$ cat src/rtl/int_pc_trigger.sv
// int_pc_trigger: PC-triggered multi-channel external interrupt source.
// A small ordered table of (word PC, channel, last) entries is walked one
// entry at a time; when the CPU's committed PC reaches the current entry the
// entry's channel line is raised, and the CPU drops it again by storing to
// that channel's acknowledge word. Lines left unacknowledged for too long
// raise a sticky per-channel error flag.
module int_pc_trigger #(
  parameter int          NUM_CH     = 4,
  parameter int          DEPTH      = 16,
  parameter logic [31:0] ACK_BASE   = 32'h0000_7f20,
  parameter int          ACK_STRIDE = 4,
  parameter int          TIMEOUT    = 1024,
  parameter int          CW         = 16,
  localparam int         IW         = $clog2(DEPTH),
  localparam int         CHW        = (NUM_CH > 1) ? $clog2(NUM_CH) : 1
) (
  input  logic              clk,
  input  logic              reset,
  input  logic              start,
  input  logic              cfg_we,
  input  logic [IW-1:0]     cfg_idx,
  input  logic [31:0]       cfg_pc,
  input  logic [CHW-1:0]    cfg_ch,
  input  logic              cfg_last,
  input  logic [31:0]       macroscopic_pc,
  input  logic [31:0]       m_int_addr,
  input  logic [3:0]        m_int_byteen,
  output logic [NUM_CH-1:0] interrupt,
  output logic              busy,
  output logic              done,
  output logic [CW-1:0]     fired_cnt,
  output logic [NUM_CH-1:0] ack_err
);

  localparam int             TW        = $clog2(TIMEOUT + 1);
  localparam logic [TW-1:0]  TMO       = TW'(TIMEOUT);
  localparam logic [IW-1:0]  PTR_LAST  = IW'(DEPTH - 1);
  localparam logic [CHW:0]   NUM_CH_W  = (CHW + 1)'(NUM_CH);

  typedef enum logic [1:0] {
    IDLE  = 2'd0,
    ARMED = 2'd1,
    DONE  = 2'd2
  } state_t;

  state_t            state_q, state_d;
  logic [IW-1:0]     ptr_q, ptr_d;
  logic [CW-1:0]     cnt_q, cnt_d;
  logic [NUM_CH-1:0] int_q, int_d;
  logic [NUM_CH-1:0] err_q, err_d;
  logic              busy_q, busy_d;
  logic              done_q, done_d;
  logic [TW-1:0]     timer_q [NUM_CH];
  logic [TW-1:0]     timer_d [NUM_CH];

  // Trigger table storage; contents are only meaningful once written.
  logic [29:0]       tbl_pc_q   [DEPTH];
  logic [CHW-1:0]    tbl_ch_q   [DEPTH];
  logic              tbl_last_q [DEPTH];

  logic              cfg_ok;
  logic [29:0]       cur_pc;
  logic [CHW-1:0]    cur_ch;
  logic              cur_last;
  logic              ch_in_range;
  logic              cur_line;
  logic              pc_match;
  logic              fire;
  logic [NUM_CH-1:0] ack_hit;
  logic              unused_ok;

  // The word-offset bits of the incoming addresses carry no information here.
  assign unused_ok = ^{cfg_pc[1:0], macroscopic_pc[1:0], m_int_addr[1:0]};

  // Table edits are only accepted while no sequence is running.
  assign cfg_ok = cfg_we && (state_q != ARMED);

  // Table write port; no reset so the storage can map onto plain RAM/flops.
  always_ff @(posedge clk) begin
    if (cfg_ok) begin
      tbl_pc_q[cfg_idx]   <= cfg_pc[31:2];
      tbl_ch_q[cfg_idx]   <= cfg_ch;
      tbl_last_q[cfg_idx] <= cfg_last;
    end
  end

  assign cur_pc   = tbl_pc_q[ptr_q];
  assign cur_ch   = tbl_ch_q[ptr_q];
  assign cur_last = tbl_last_q[ptr_q];

  // Current entry match; an entry naming a non-existent channel never fires,
  // and a channel whose line is still up blocks its entry until acknowledged.
  always_comb begin
    ch_in_range = ({1'b0, cur_ch} < NUM_CH_W);
    cur_line    = 1'b1;
    if (ch_in_range) begin
      cur_line = int_q[cur_ch];
    end
    pc_match = (macroscopic_pc[31:2] == cur_pc);
    fire     = (state_q == ARMED) && !start && pc_match && ch_in_range && !cur_line;
  end

  // Decode acknowledge stores: any byte lane written to a channel's ack word.
  always_comb begin
    ack_hit = '0;
    if (|m_int_byteen) begin
      for (int k = 0; k < NUM_CH; k++) begin
        if ({m_int_addr[31:2], 2'b00} == (ACK_BASE + 32'(k * ACK_STRIDE))) begin
          ack_hit[k] = 1'b1;
        end
      end
    end
  end

  // Sequencer next-state: start (re)arms from entry 0, fires advance the pointer.
  always_comb begin
    state_d = state_q;
    ptr_d   = ptr_q;
    cnt_d   = cnt_q;
    unique case (state_q)
      IDLE: begin
        if (start) begin
          state_d = ARMED;
          ptr_d   = '0;
          cnt_d   = '0;
        end
      end
      ARMED: begin
        if (start) begin
          ptr_d = '0;
          cnt_d = '0;
        end else if (fire) begin
          ptr_d = ptr_q + 1'b1;
          cnt_d = cnt_q + 1'b1;
          if (cur_last || (ptr_q == PTR_LAST)) begin
            state_d = DONE;
          end
        end
      end
      DONE: begin
        if (start) begin
          state_d = ARMED;
          ptr_d   = '0;
          cnt_d   = '0;
        end
      end
      default: begin
        state_d = IDLE;
      end
    endcase
    busy_d = (state_d == ARMED);
    done_d = (state_d == DONE);
  end

  // Per-channel line, ack-wait timer and sticky timeout flag; these keep
  // running in every state so earlier lines can still be acknowledged.
  always_comb begin
    int_d = int_q;
    err_d = start ? '0 : err_q;
    for (int k = 0; k < NUM_CH; k++) begin
      timer_d[k] = timer_q[k];
      if (int_q[k] && (timer_q[k] != TMO)) begin
        timer_d[k] = timer_q[k] + 1'b1;
        if (timer_q[k] == TMO - 1'b1) begin
          err_d[k] = 1'b1;
        end
      end
      if (ack_hit[k] && int_q[k]) begin
        int_d[k] = 1'b0;
      end
      if (fire && (cur_ch == CHW'(k))) begin
        int_d[k]   = 1'b1;
        timer_d[k] = '0;
      end
    end
  end

  // State and channel registers with asynchronous active-low reset.
  always_ff @(posedge clk or negedge reset) begin
    if (!reset) begin
      state_q <= IDLE;
      ptr_q   <= '0;
      cnt_q   <= '0;
      int_q   <= '0;
      err_q   <= '0;
      busy_q  <= 1'b0;
      done_q  <= 1'b0;
      for (int k = 0; k < NUM_CH; k++) begin
        timer_q[k] <= '0;
      end
    end else begin
      state_q <= state_d;
      ptr_q   <= ptr_d;
      cnt_q   <= cnt_d;
      int_q   <= int_d;
      err_q   <= err_d;
      busy_q  <= busy_d;
      done_q  <= done_d;
      for (int k = 0; k < NUM_CH; k++) begin
        timer_q[k] <= timer_d[k];
      end
    end
  end

  assign interrupt = int_q;
  assign busy      = busy_q;
  assign done      = done_q;
  assign fired_cnt = cnt_q;
  assign ack_err   = err_q;

endmodule

$ cat config.mk
export PLATFORM = ihp-sg13g2
export DESIGN_NAME = int_pc_trigger
export DESIGN_NICKNAME = d
export VERILOG_FILES = /design/src/rtl/int_pc_trigger.sv
export SDC_FILE = /design/constraint.sdc
export NUM_CORES = 1
export LEC_CHECK = 0
export ABC_AREA = 1
export BUFFER_PORTS_ARGS = -buffer_cell sg13g2_buf_4
export CAP_MARGIN = 20
export CORE_MARGIN = 20
export CORE_UTILIZATION = 60
export DETAILED_ROUTE_END_ITERATION = 12
export PLACE_DENSITY_LB_ADDON = 0.15
export SYNTH_ARGS = -nofsm -noshare
export SYNTH_HDL_FRONTEND = slang
export SYNTH_SLANG_ARGS = --single-unit
$ cat constraint.sdc
create_clock -name clk -period 3.4 [get_ports clk]
set_input_delay 0.51 -clock clk [delete_from_list [all_inputs] [get_ports clk]]
set_output_delay 0.51 -clock clk [all_outputs]
set_load 0.05 [all_outputs]
==> flow_metrics.env, run 1 <==
export IMPL_grt_usage=0.131
export IMPL_ant_nets=0
export IMPL_vias_per_cell=6.08
export IMPL_yosys_warnings=1
export IMPL_synth_most_common_cell="nand2_1"
export IMPL_crit_type="flip-flop to flip-flop"
export IMPL_p_int_mw=15.4
export IMPL_cts_hold_buffers_added=0
export IMPL_final_hold_viol_count=0
export IMPL_sequentialPowerShare=0.584
export IMPL_cts_buffers=93
export IMPL_pwr_share_comb=0.079
export IMPL_start_util=0.613
export IMPL_hold_path_class="flip-flop to flip-flop"
export IMPL_mappedNetlistArea_um2=52900
export IMPL_fin_crit_sh=0.910
export IMPL_power_switching_mw=3.37
export IMPL_yosys_most_used_dff="dfrbpq_1"
export IMPL_total_power_mw=18.8
export IMPL_slew_headroom=0.826
export IMPL_post_cts_resized=0
export IMPL_grt_max_degree=17
export IMPL_worstSetupStartpointType="flip-flop"
export IMPL_core_um2=86300
export IMPL_rows=77
export IMPL_setup_violations=0
export IMPL_yosys_area_top_type_share=0.556
export IMPL_drv_fanout=1
export IMPL_finClkSkew_ns=0.00713
export IMPL_syn_area_per_cell_um2=16.2
export IMPL_cts_tree="done"
export IMPL_netSwitchingFraction=0.179
export IMPL_num_antenna_cells=0
export IMPL_dp_slack_ns=0.367
export IMPL_htree_levels=4
export IMPL_design_area_um2=62500
export IMPL_gr_total_overflow=0
export IMPL_dp_hpwl_um=86500
export IMPL_critPathBufInv=5
export IMPL_cts_sinks=601
export IMPL_layout_drive_gt1_share=0.0759
export IMPL_grt_pass1_wl_um=176000
export IMPL_die_w_um=337
export IMPL_crit_slowest_cell="dfrbpq_1"
export IMPL_period_minus_slack_ns=3.09
export IMPL_nFillCells=3928
export IMPL_vias=25200
export IMPL_fmax_ghz=0.323
export IMPL_drv_cap=0
export IMPL_synth_seq_cells=601
export IMPL_synth_distinct_cells=34
export IMPL_postCtsSetupBuffers=0
export IMPL_grt_pass1_vias=24800
export IMPL_cp_arrival_ns=3.29
export IMPL_finalNetCount=4256
export IMPL_p_per_area_nw_per_um2=301
export IMPL_nWellTaps=0
export IMPL_path_cells="buf_1, nor2_2, buf_2, buf_1, buf_1, a22oi_1, nand2_1, nand3_1, nand3_1, nand2_2, nor2_2, nand2_1, nor2_2, nand2_1, nor2b_2, nand2_2, nand2_2, buf_1, nand2_1, o21ai_1"
export IMPL_cp_required_ns=3.60
export IMPL_synth_top_cells_by_area="dfrbpq_1, nand2_1, o21ai_1, nand3_1, buf_1"
export IMPL_clkPwrFrac=0.336
export IMPL_cts_max_path_buffers=3
export IMPL_synth_top_area_cell="dfrbpq_1"
export IMPL_pin_count=137
export IMPL_first_pass_iters=5
export IMPL_final_util=0.724
export IMPL_die_y_um=337
export IMPL_die_area_um2=114000
export IMPL_cts_root_buf="buf_16"
export IMPL_drc_errors=0
export IMPL_cp_top_family="simple AND/OR/NAND/NOR gates"
export IMPL_placed_cell_area_um2=58000
export IMPL_yosysSeqAreaShare=0.556
export IMPL_maxSlewViolCount=0
export IMPL_cts_clk_slew_worst_paths_ns=0.02
export IMPL_numPortBuffers=130
export IMPL_critPathMaxFanout=8
export IMPL_cp_end_kind="flip-flop"
export IMPL_drt_iter0_drc=1490
export IMPL_gp_congestion=0.481
export IMPL_slowest_delay_ns=0.33
export IMPL_grt_setup_unrepaired="no"
export IMPL_antenna_found_initial=0
export IMPL_synth_cells=3276
export IMPL_tns_ns=0
export IMPL_p_leak_nw=1870
export IMPL_wl_um=115000
export IMPL_setup_ws_ns=0.307
export IMPL_status="complete, but fails checks"
export IMPL_ys_top_cells_by_count="nand2_1, dfrbpq_1, o21ai_1, nand3_1, buf_1"
export IMPL_peakVddDrop_mv=10.8
export IMPL_violations="fanout limit"
export IMPL_tightest_slew_ns=0.437
export IMPL_wire_per_inst_um=27.8
export IMPL_syn_to_final_growth_pct=18.0
export IMPL_clk_insertion_delay_late_ns=0.33
-- sequential cells by signal (all words and copies together), names as in the netlist --
signal / count
interrupt: 4
state_q: 1
ack_err: 4
tbl_ch_q: 32
timer_q: 44
tbl_last_q: 15
done: 1
tbl_pc_q: 480
ptr_q: 4
fired_cnt: 16
-- stage by stage --
stage / instances / hold slack, ns
3_5_place_dp: 4050 / 0.271
3_3_place_gp: 4050 / 0.261
2_1_floorplan: 3802 / 0.258
5_1_grt: 4149 / 0.280
6_report: 4149 / 0.277
4_1_cts: 4149 / 0.270
-- final cells by class --
cell class	count	area [um^2]	share of cell area
repair buffers	500	4650	0.0745
flip-flops and latches	601	29400	0.471
inverters	128	757	0.0121
clock buffers	98	4450	0.0712
clock inverters	1	5.44	0.0000871
multi-input cells	2294	19300	0.310
tie cells	527	3820	0.0612
-- layer usage --
metal	vias up	track usage	routed length, um
Metal4	8	0.00318	5800
Metal1	12600	-	-
Metal2	11800	0.332	59900
Metal5	-	0	102
Metal3	863	0.203	49500
-- power groups by stage --
stage | Combinational (mW) | Sequential [mW] | Clock, mW
after floorplan | 1.17 | 11.0 | 0
after global placement | 1.39 | 11.0 | 0
after detailed placement | 1.44 | 11.0 | 0
after CTS | 1.46 | 11.0 | 6.31
after global routing | 1.66 | 11.0 | 6.55
final | 1.49 | 11.0 | 6.32
-- worst reg2reg max path: cells and delay by family (launching register included) --
family / cells / stage delay (ns)
and+or+nand+nor: 13 / 1.47
buffers and inverters: 5 / 1.01
DFF: 1 / 0.33
AOI/OAI and AO/OA: 2 / 0.16
-- layout by cell type, fill, tap and decap left out, types with 5 or more instances in the layout --
master,Yosys,routed
nor2_1,136,136
o21ai_1,566,566
xnor2_1,12,12
dfrbpq_1,601,601
nor4_1,12,12
a21oi_1,115,115
buf_2,17,27
buf_16,18,98
a22oi_1,75,75
nor2b_2,11,11
nand2_2,19,19
nor2b_1,115,115
inv_1,122,123
nand4_1,21,21
nand3_1,188,188
nor2_2,20,20
nand2_1,905,905
nand2b_1,16,16
tiehi,1,527
buf_4,17,132
buf_1,156,340
nor3_1,67,67
and2_1,5,5
-- final timing paths --
path,from,slack (ns),to,cells past startpoint
max,ptr_q[0],0.31,fired_cnt[0],20
min,timer_q[43],0.28,ack_err[0],1
max reg2reg,ptr_q[0],0.31,fired_cnt[0],20
min reg2reg,timer_q[43],0.28,ack_err[0],1
max in group asynchronous,reset,2.27,timer_q[29],4
min in group asynchronous,reset,0.36,timer_q[41],1
-- cell families after synthesis --
family,after synthesis,synth area share
AND/OR/NAND/NOR,1522,0.229
AO/OA/AOI/OAI,758,0.133
XOR/XNOR,14,0.00384
flip-flops,601,0.556
buffers and inverters,380,0.0783
other,1,0.000137
Power figures use the tool's default switching activity.
==> inputs of run 2 (changes only) <==
--- a/config.mk
+++ b/config.mk
@@ -5,12 +5,12 @@
 export SDC_FILE = /design/constraint.sdc
 export NUM_CORES = 1
 export LEC_CHECK = 0
-export ABC_AREA = 1
-export BUFFER_PORTS_ARGS = -buffer_cell sg13g2_buf_4
-export CAP_MARGIN = 20
+export ABC_AREA = 0
+export CAP_MARGIN = 0
 export CORE_MARGIN = 20
 export CORE_UTILIZATION = 60
 export DETAILED_ROUTE_END_ITERATION = 12
+export DONT_BUFFER_PORTS = 1
 export PLACE_DENSITY_LB_ADDON = 0.15
 export SYNTH_ARGS = -nofsm -noshare
 export SYNTH_HDL_FRONTEND = slang
==> run 2 against run 1 <==
Effect of this change:
- the flow still finishes with violations (fanout limit)
- largest power group unchanged
- non-clock buffer count fell by 320
- hold slack worse by 0.0038 ns
- clock power is essentially flat
- clock-buffer cell count unchanged
- via count shrank 32%
- critical path depth fell by 9
- power is 3.5% higher
- first-iteration DRC count down 47%
- sequential share of layout area is 1.5 points higher
- synthesized cell count decreased by 36%
- critical path type unchanged
- die area is 0.37% higher
- global-route usage is 2.0 points lower
==> flow_metrics.env, run 2 <==
export IMPL_yosysSeqAreaShare=0.554
export IMPL_die_area_um2=114000
export IMPL_vias=17000
export IMPL_setup_ws_ns=0.311
export IMPL_fin_crit_sh=0.908
export IMPL_gr_total_overflow=0
export IMPL_synth_top_cells_by_area="dfrbpq_1, mux2_1, mux4_1, buf_1, xor2_1"
export IMPL_synth_cells=2083
export IMPL_yosys_most_used_dff="dfrbpq_1"
export IMPL_cp_required_ns=3.60
export IMPL_slowest_delay_ns=0.45
export IMPL_drv_cap=0
export IMPL_core_um2=87600
export IMPL_p_leak_nw=2140
export IMPL_die_y_um=338
export IMPL_post_cts_resized=0
export IMPL_synth_distinct_cells=35
export IMPL_gp_congestion=0.517
export IMPL_num_antenna_cells=0
export IMPL_wire_per_inst_um=36.7
export IMPL_fmax_ghz=0.324
export IMPL_critPathBufInv=3
export IMPL_crit_slowest_cell="nor3_1"
export IMPL_hold_path_class="input pin to asynchronous set/reset pin"
export IMPL_grt_pass1_wl_um=144000
export IMPL_dp_hpwl_um=71400
export IMPL_numPortBuffers=0
export IMPL_finClkSkew_ns=0.00836
export IMPL_slew_headroom=0.687
export IMPL_setup_violations=0
export IMPL_cp_common_cell="buf_2"
export IMPL_wl_um=97300
export IMPL_rr_worst_depth=11
export IMPL_drv_fanout=1
export IMPL_die_w_um=338
export IMPL_path_cells="buf_2, buf_2, mux4_1, mux4_1, xnor2_1, nor2b_1, nand4_1, nor3_1, buf_2, nand4_1, a22oi_1"
export IMPL_rows=78
export IMPL_cp_end_kind="flip-flop"
export IMPL_postCtsSetupBuffers=0
export IMPL_clk_insertion_delay_late_ns=0.34
export IMPL_pin_count=137
export IMPL_sequentialPowerShare=0.591
export IMPL_antenna_found_initial=0
export IMPL_synth_top_area_cell="dfrbpq_1"
export IMPL_grt_max_degree=75
export IMPL_grt_pass1_vias=18400
export IMPL_pwr_share_comb=0.085
export IMPL_top_register="tbl_pc_q"
export IMPL_final_hold_viol_count=0
export IMPL_drt_iter0_drc=789
export IMPL_start_util=0.607
export IMPL_mappedNetlistArea_um2=53200
export IMPL_tns_ns=0
export IMPL_instances_no_fill=2650
export IMPL_cp_top_family="simple AND/OR/NAND/NOR gates"
export IMPL_cp_arrival_ns=3.29
export IMPL_status="complete, but fails checks"
export IMPL_final_cell_mix="dfrbpq_1, mux2_1, tiehi"
export IMPL_cts_buffers=93
export IMPL_clkPwrFrac=0.324
export IMPL_synth_most_common_cell="dfrbpq_1"
export IMPL_power_switching_mw=3.16
export IMPL_syn_to_final_growth_pct=13.8
export IMPL_final_common_cell="dfrbpq_1"
export IMPL_grt_setup_unrepaired="no"
export IMPL_tightest_slew_ns=0.784
export IMPL_p_int_mw=16.3
export IMPL_crit_type="flip-flop to flip-flop"
export IMPL_post_place_cells=2551
export IMPL_htree_levels=4
export IMPL_largest_reg_flops=480
export IMPL_grt_usage=0.111
export IMPL_layout_drive_gt1_share=0.0766
export IMPL_dp_slack_ns=0.382
export IMPL_synth_seq_cells=601
export IMPL_maxSlewViolCount=0
export IMPL_cts_hold_buffers_added=0
export IMPL_period_minus_slack_ns=3.09
export IMPL_yosys_warnings=1
export IMPL_cts_tree="done"
export IMPL_first_pass_iters=5
export IMPL_netSwitchingFraction=0.162
export IMPL_drc_errors=0
export IMPL_ys_top_cells_by_count="dfrbpq_1, mux2_1, buf_1, mux4_1, nor2_1"
export IMPL_worstSetupStartpointType="flip-flop"
export IMPL_finalNetCount=2757
export IMPL_top_regs="tbl_pc_q x480, timer_q x44, tbl_ch_q x32"
export IMPL_cts_clk_slew_worst_paths_ns=0.02
export IMPL_holdWs_ns=0.273
export IMPL_nFillCells=3586
export IMPL_peakVddDrop_mv=3.82
export IMPL_yosys_area_top_type_share=0.554
export IMPL_critPathMaxFanout=8
export IMPL_cts_max_path_buffers=3
export IMPL_cp_num_cells=11
export IMPL_cts_root_buf="buf_16"
export IMPL_nWellTaps=0
export IMPL_ant_nets=0
export IMPL_cts_sinks=601
export IMPL_syn_area_per_cell_um2=25.5
export IMPL_violations="fanout limit"
export IMPL_p_per_area_nw_per_um2=322
export IMPL_vias_per_cell=6.43
run 2: changes by cell type in the layout (fill, tap and decap cells not counted), moves of 58 or more:
cell     delta
nand3_1   -158
o21ai_1   -543
mux2_1    +586
a21oi_1   -103
nand2_1   -862
nor2_1     -84
nor2b_1   -107
a22oi_1    -58
buf_1     -218
mux4_1    +140
buf_4     -124
inv_1      -75
run 2: cells by family (layout without fill, tap and decap cells):
kind of cell / after synthesis / after routing / synth area share
AO/OA/AOI/OAI: 67 / 67 / 0.0134
XOR/XNOR: 78 / 78 / 0.0213
buffers and inverters: 286 / 327 / 0.0519
flip-flops: 601 / 601 / 0.554
multiplexers: 726 / 726 / 0.300
other: 1 / 527 / 0.000137
AND/OR/NAND/NOR: 324 / 324 / 0.0591
run 2: per-stage QoR:
step / util / instance area, um^2 / total power, mW
after floorplan: - / 57000 / 12.9
after global placement: 0.640 / 56000 / 13.1
after detailed placement: 0.640 / 56000 / 13.2
after CTS: 0.691 / 60500 / 19.5
after global routing: 0.691 / 60500 / 20.0
final: 0.691 / 60500 / 19.5
run 2: worst reg2reg max path: stages, from the launching register on:
cell and delay (ns):
dfrbpq_1 0.34, buf_2 0.26, buf_2 0.19, mux4_1 0.26
mux4_1 0.22, xnor2_1 0.21, nor2b_1 0.21, nand4_1 0.26
nor3_1 0.45, buf_2 0.24, nand4_1 0.17, a22oi_1 0.13
run 2: area by class of cell:
type / count / area, um^2 / area share
multi-input combinational: 1195 / 21000 / 0.346
clock inverter: 1 / 5.44 / 0.0000900
timing repair buffer: 180 / 1560 / 0.0257
inverter: 48 / 267 / 0.00441
clock buffer: 98 / 4450 / 0.0735
sequential: 601 / 29400 / 0.487
tie: 527 / 3820 / 0.0632
run 2: worst paths after layout:
kind	from	end	slack, ns
worst max-delay path	ptr_q[1]	fired_cnt[9]	0.31
worst min-delay path	reset	ack_err[1]	0.27
worst max register to register	ptr_q[1]	fired_cnt[9]	0.31
worst min register to register	timer_q[32]	ack_err[1]	0.28
max in group asynchronous	reset	ptr_q[1]	3.06
min in group clk	timer_q[32]	ack_err[1]	0.28
run 2: layer usage:
metal	global-route usage	share of wire	wire, um
Metal2	0.269	0.53	51500
Metal3	0.182	0.45	43800
Metal4	0.00213	0.021	2050
Metal5	0	0.000051	5
run 2: power by group through the flow:
| stage | logic (mW) | clock network [mW] | registers (mW) |
|---|---|---|---|
| 6_report | 1.65 | 6.31 | 11.5 |
| 2_1_floorplan | 1.47 | 0 | 11.4 |
| 4_1_cts | 1.64 | 6.34 | 11.5 |
| 3_3_place_gp | 1.58 | 0 | 11.5 |
| 5_1_grt | 1.77 | 6.60 | 11.6 |
| 3_5_place_dp | 1.62 | 0 | 11.6 |
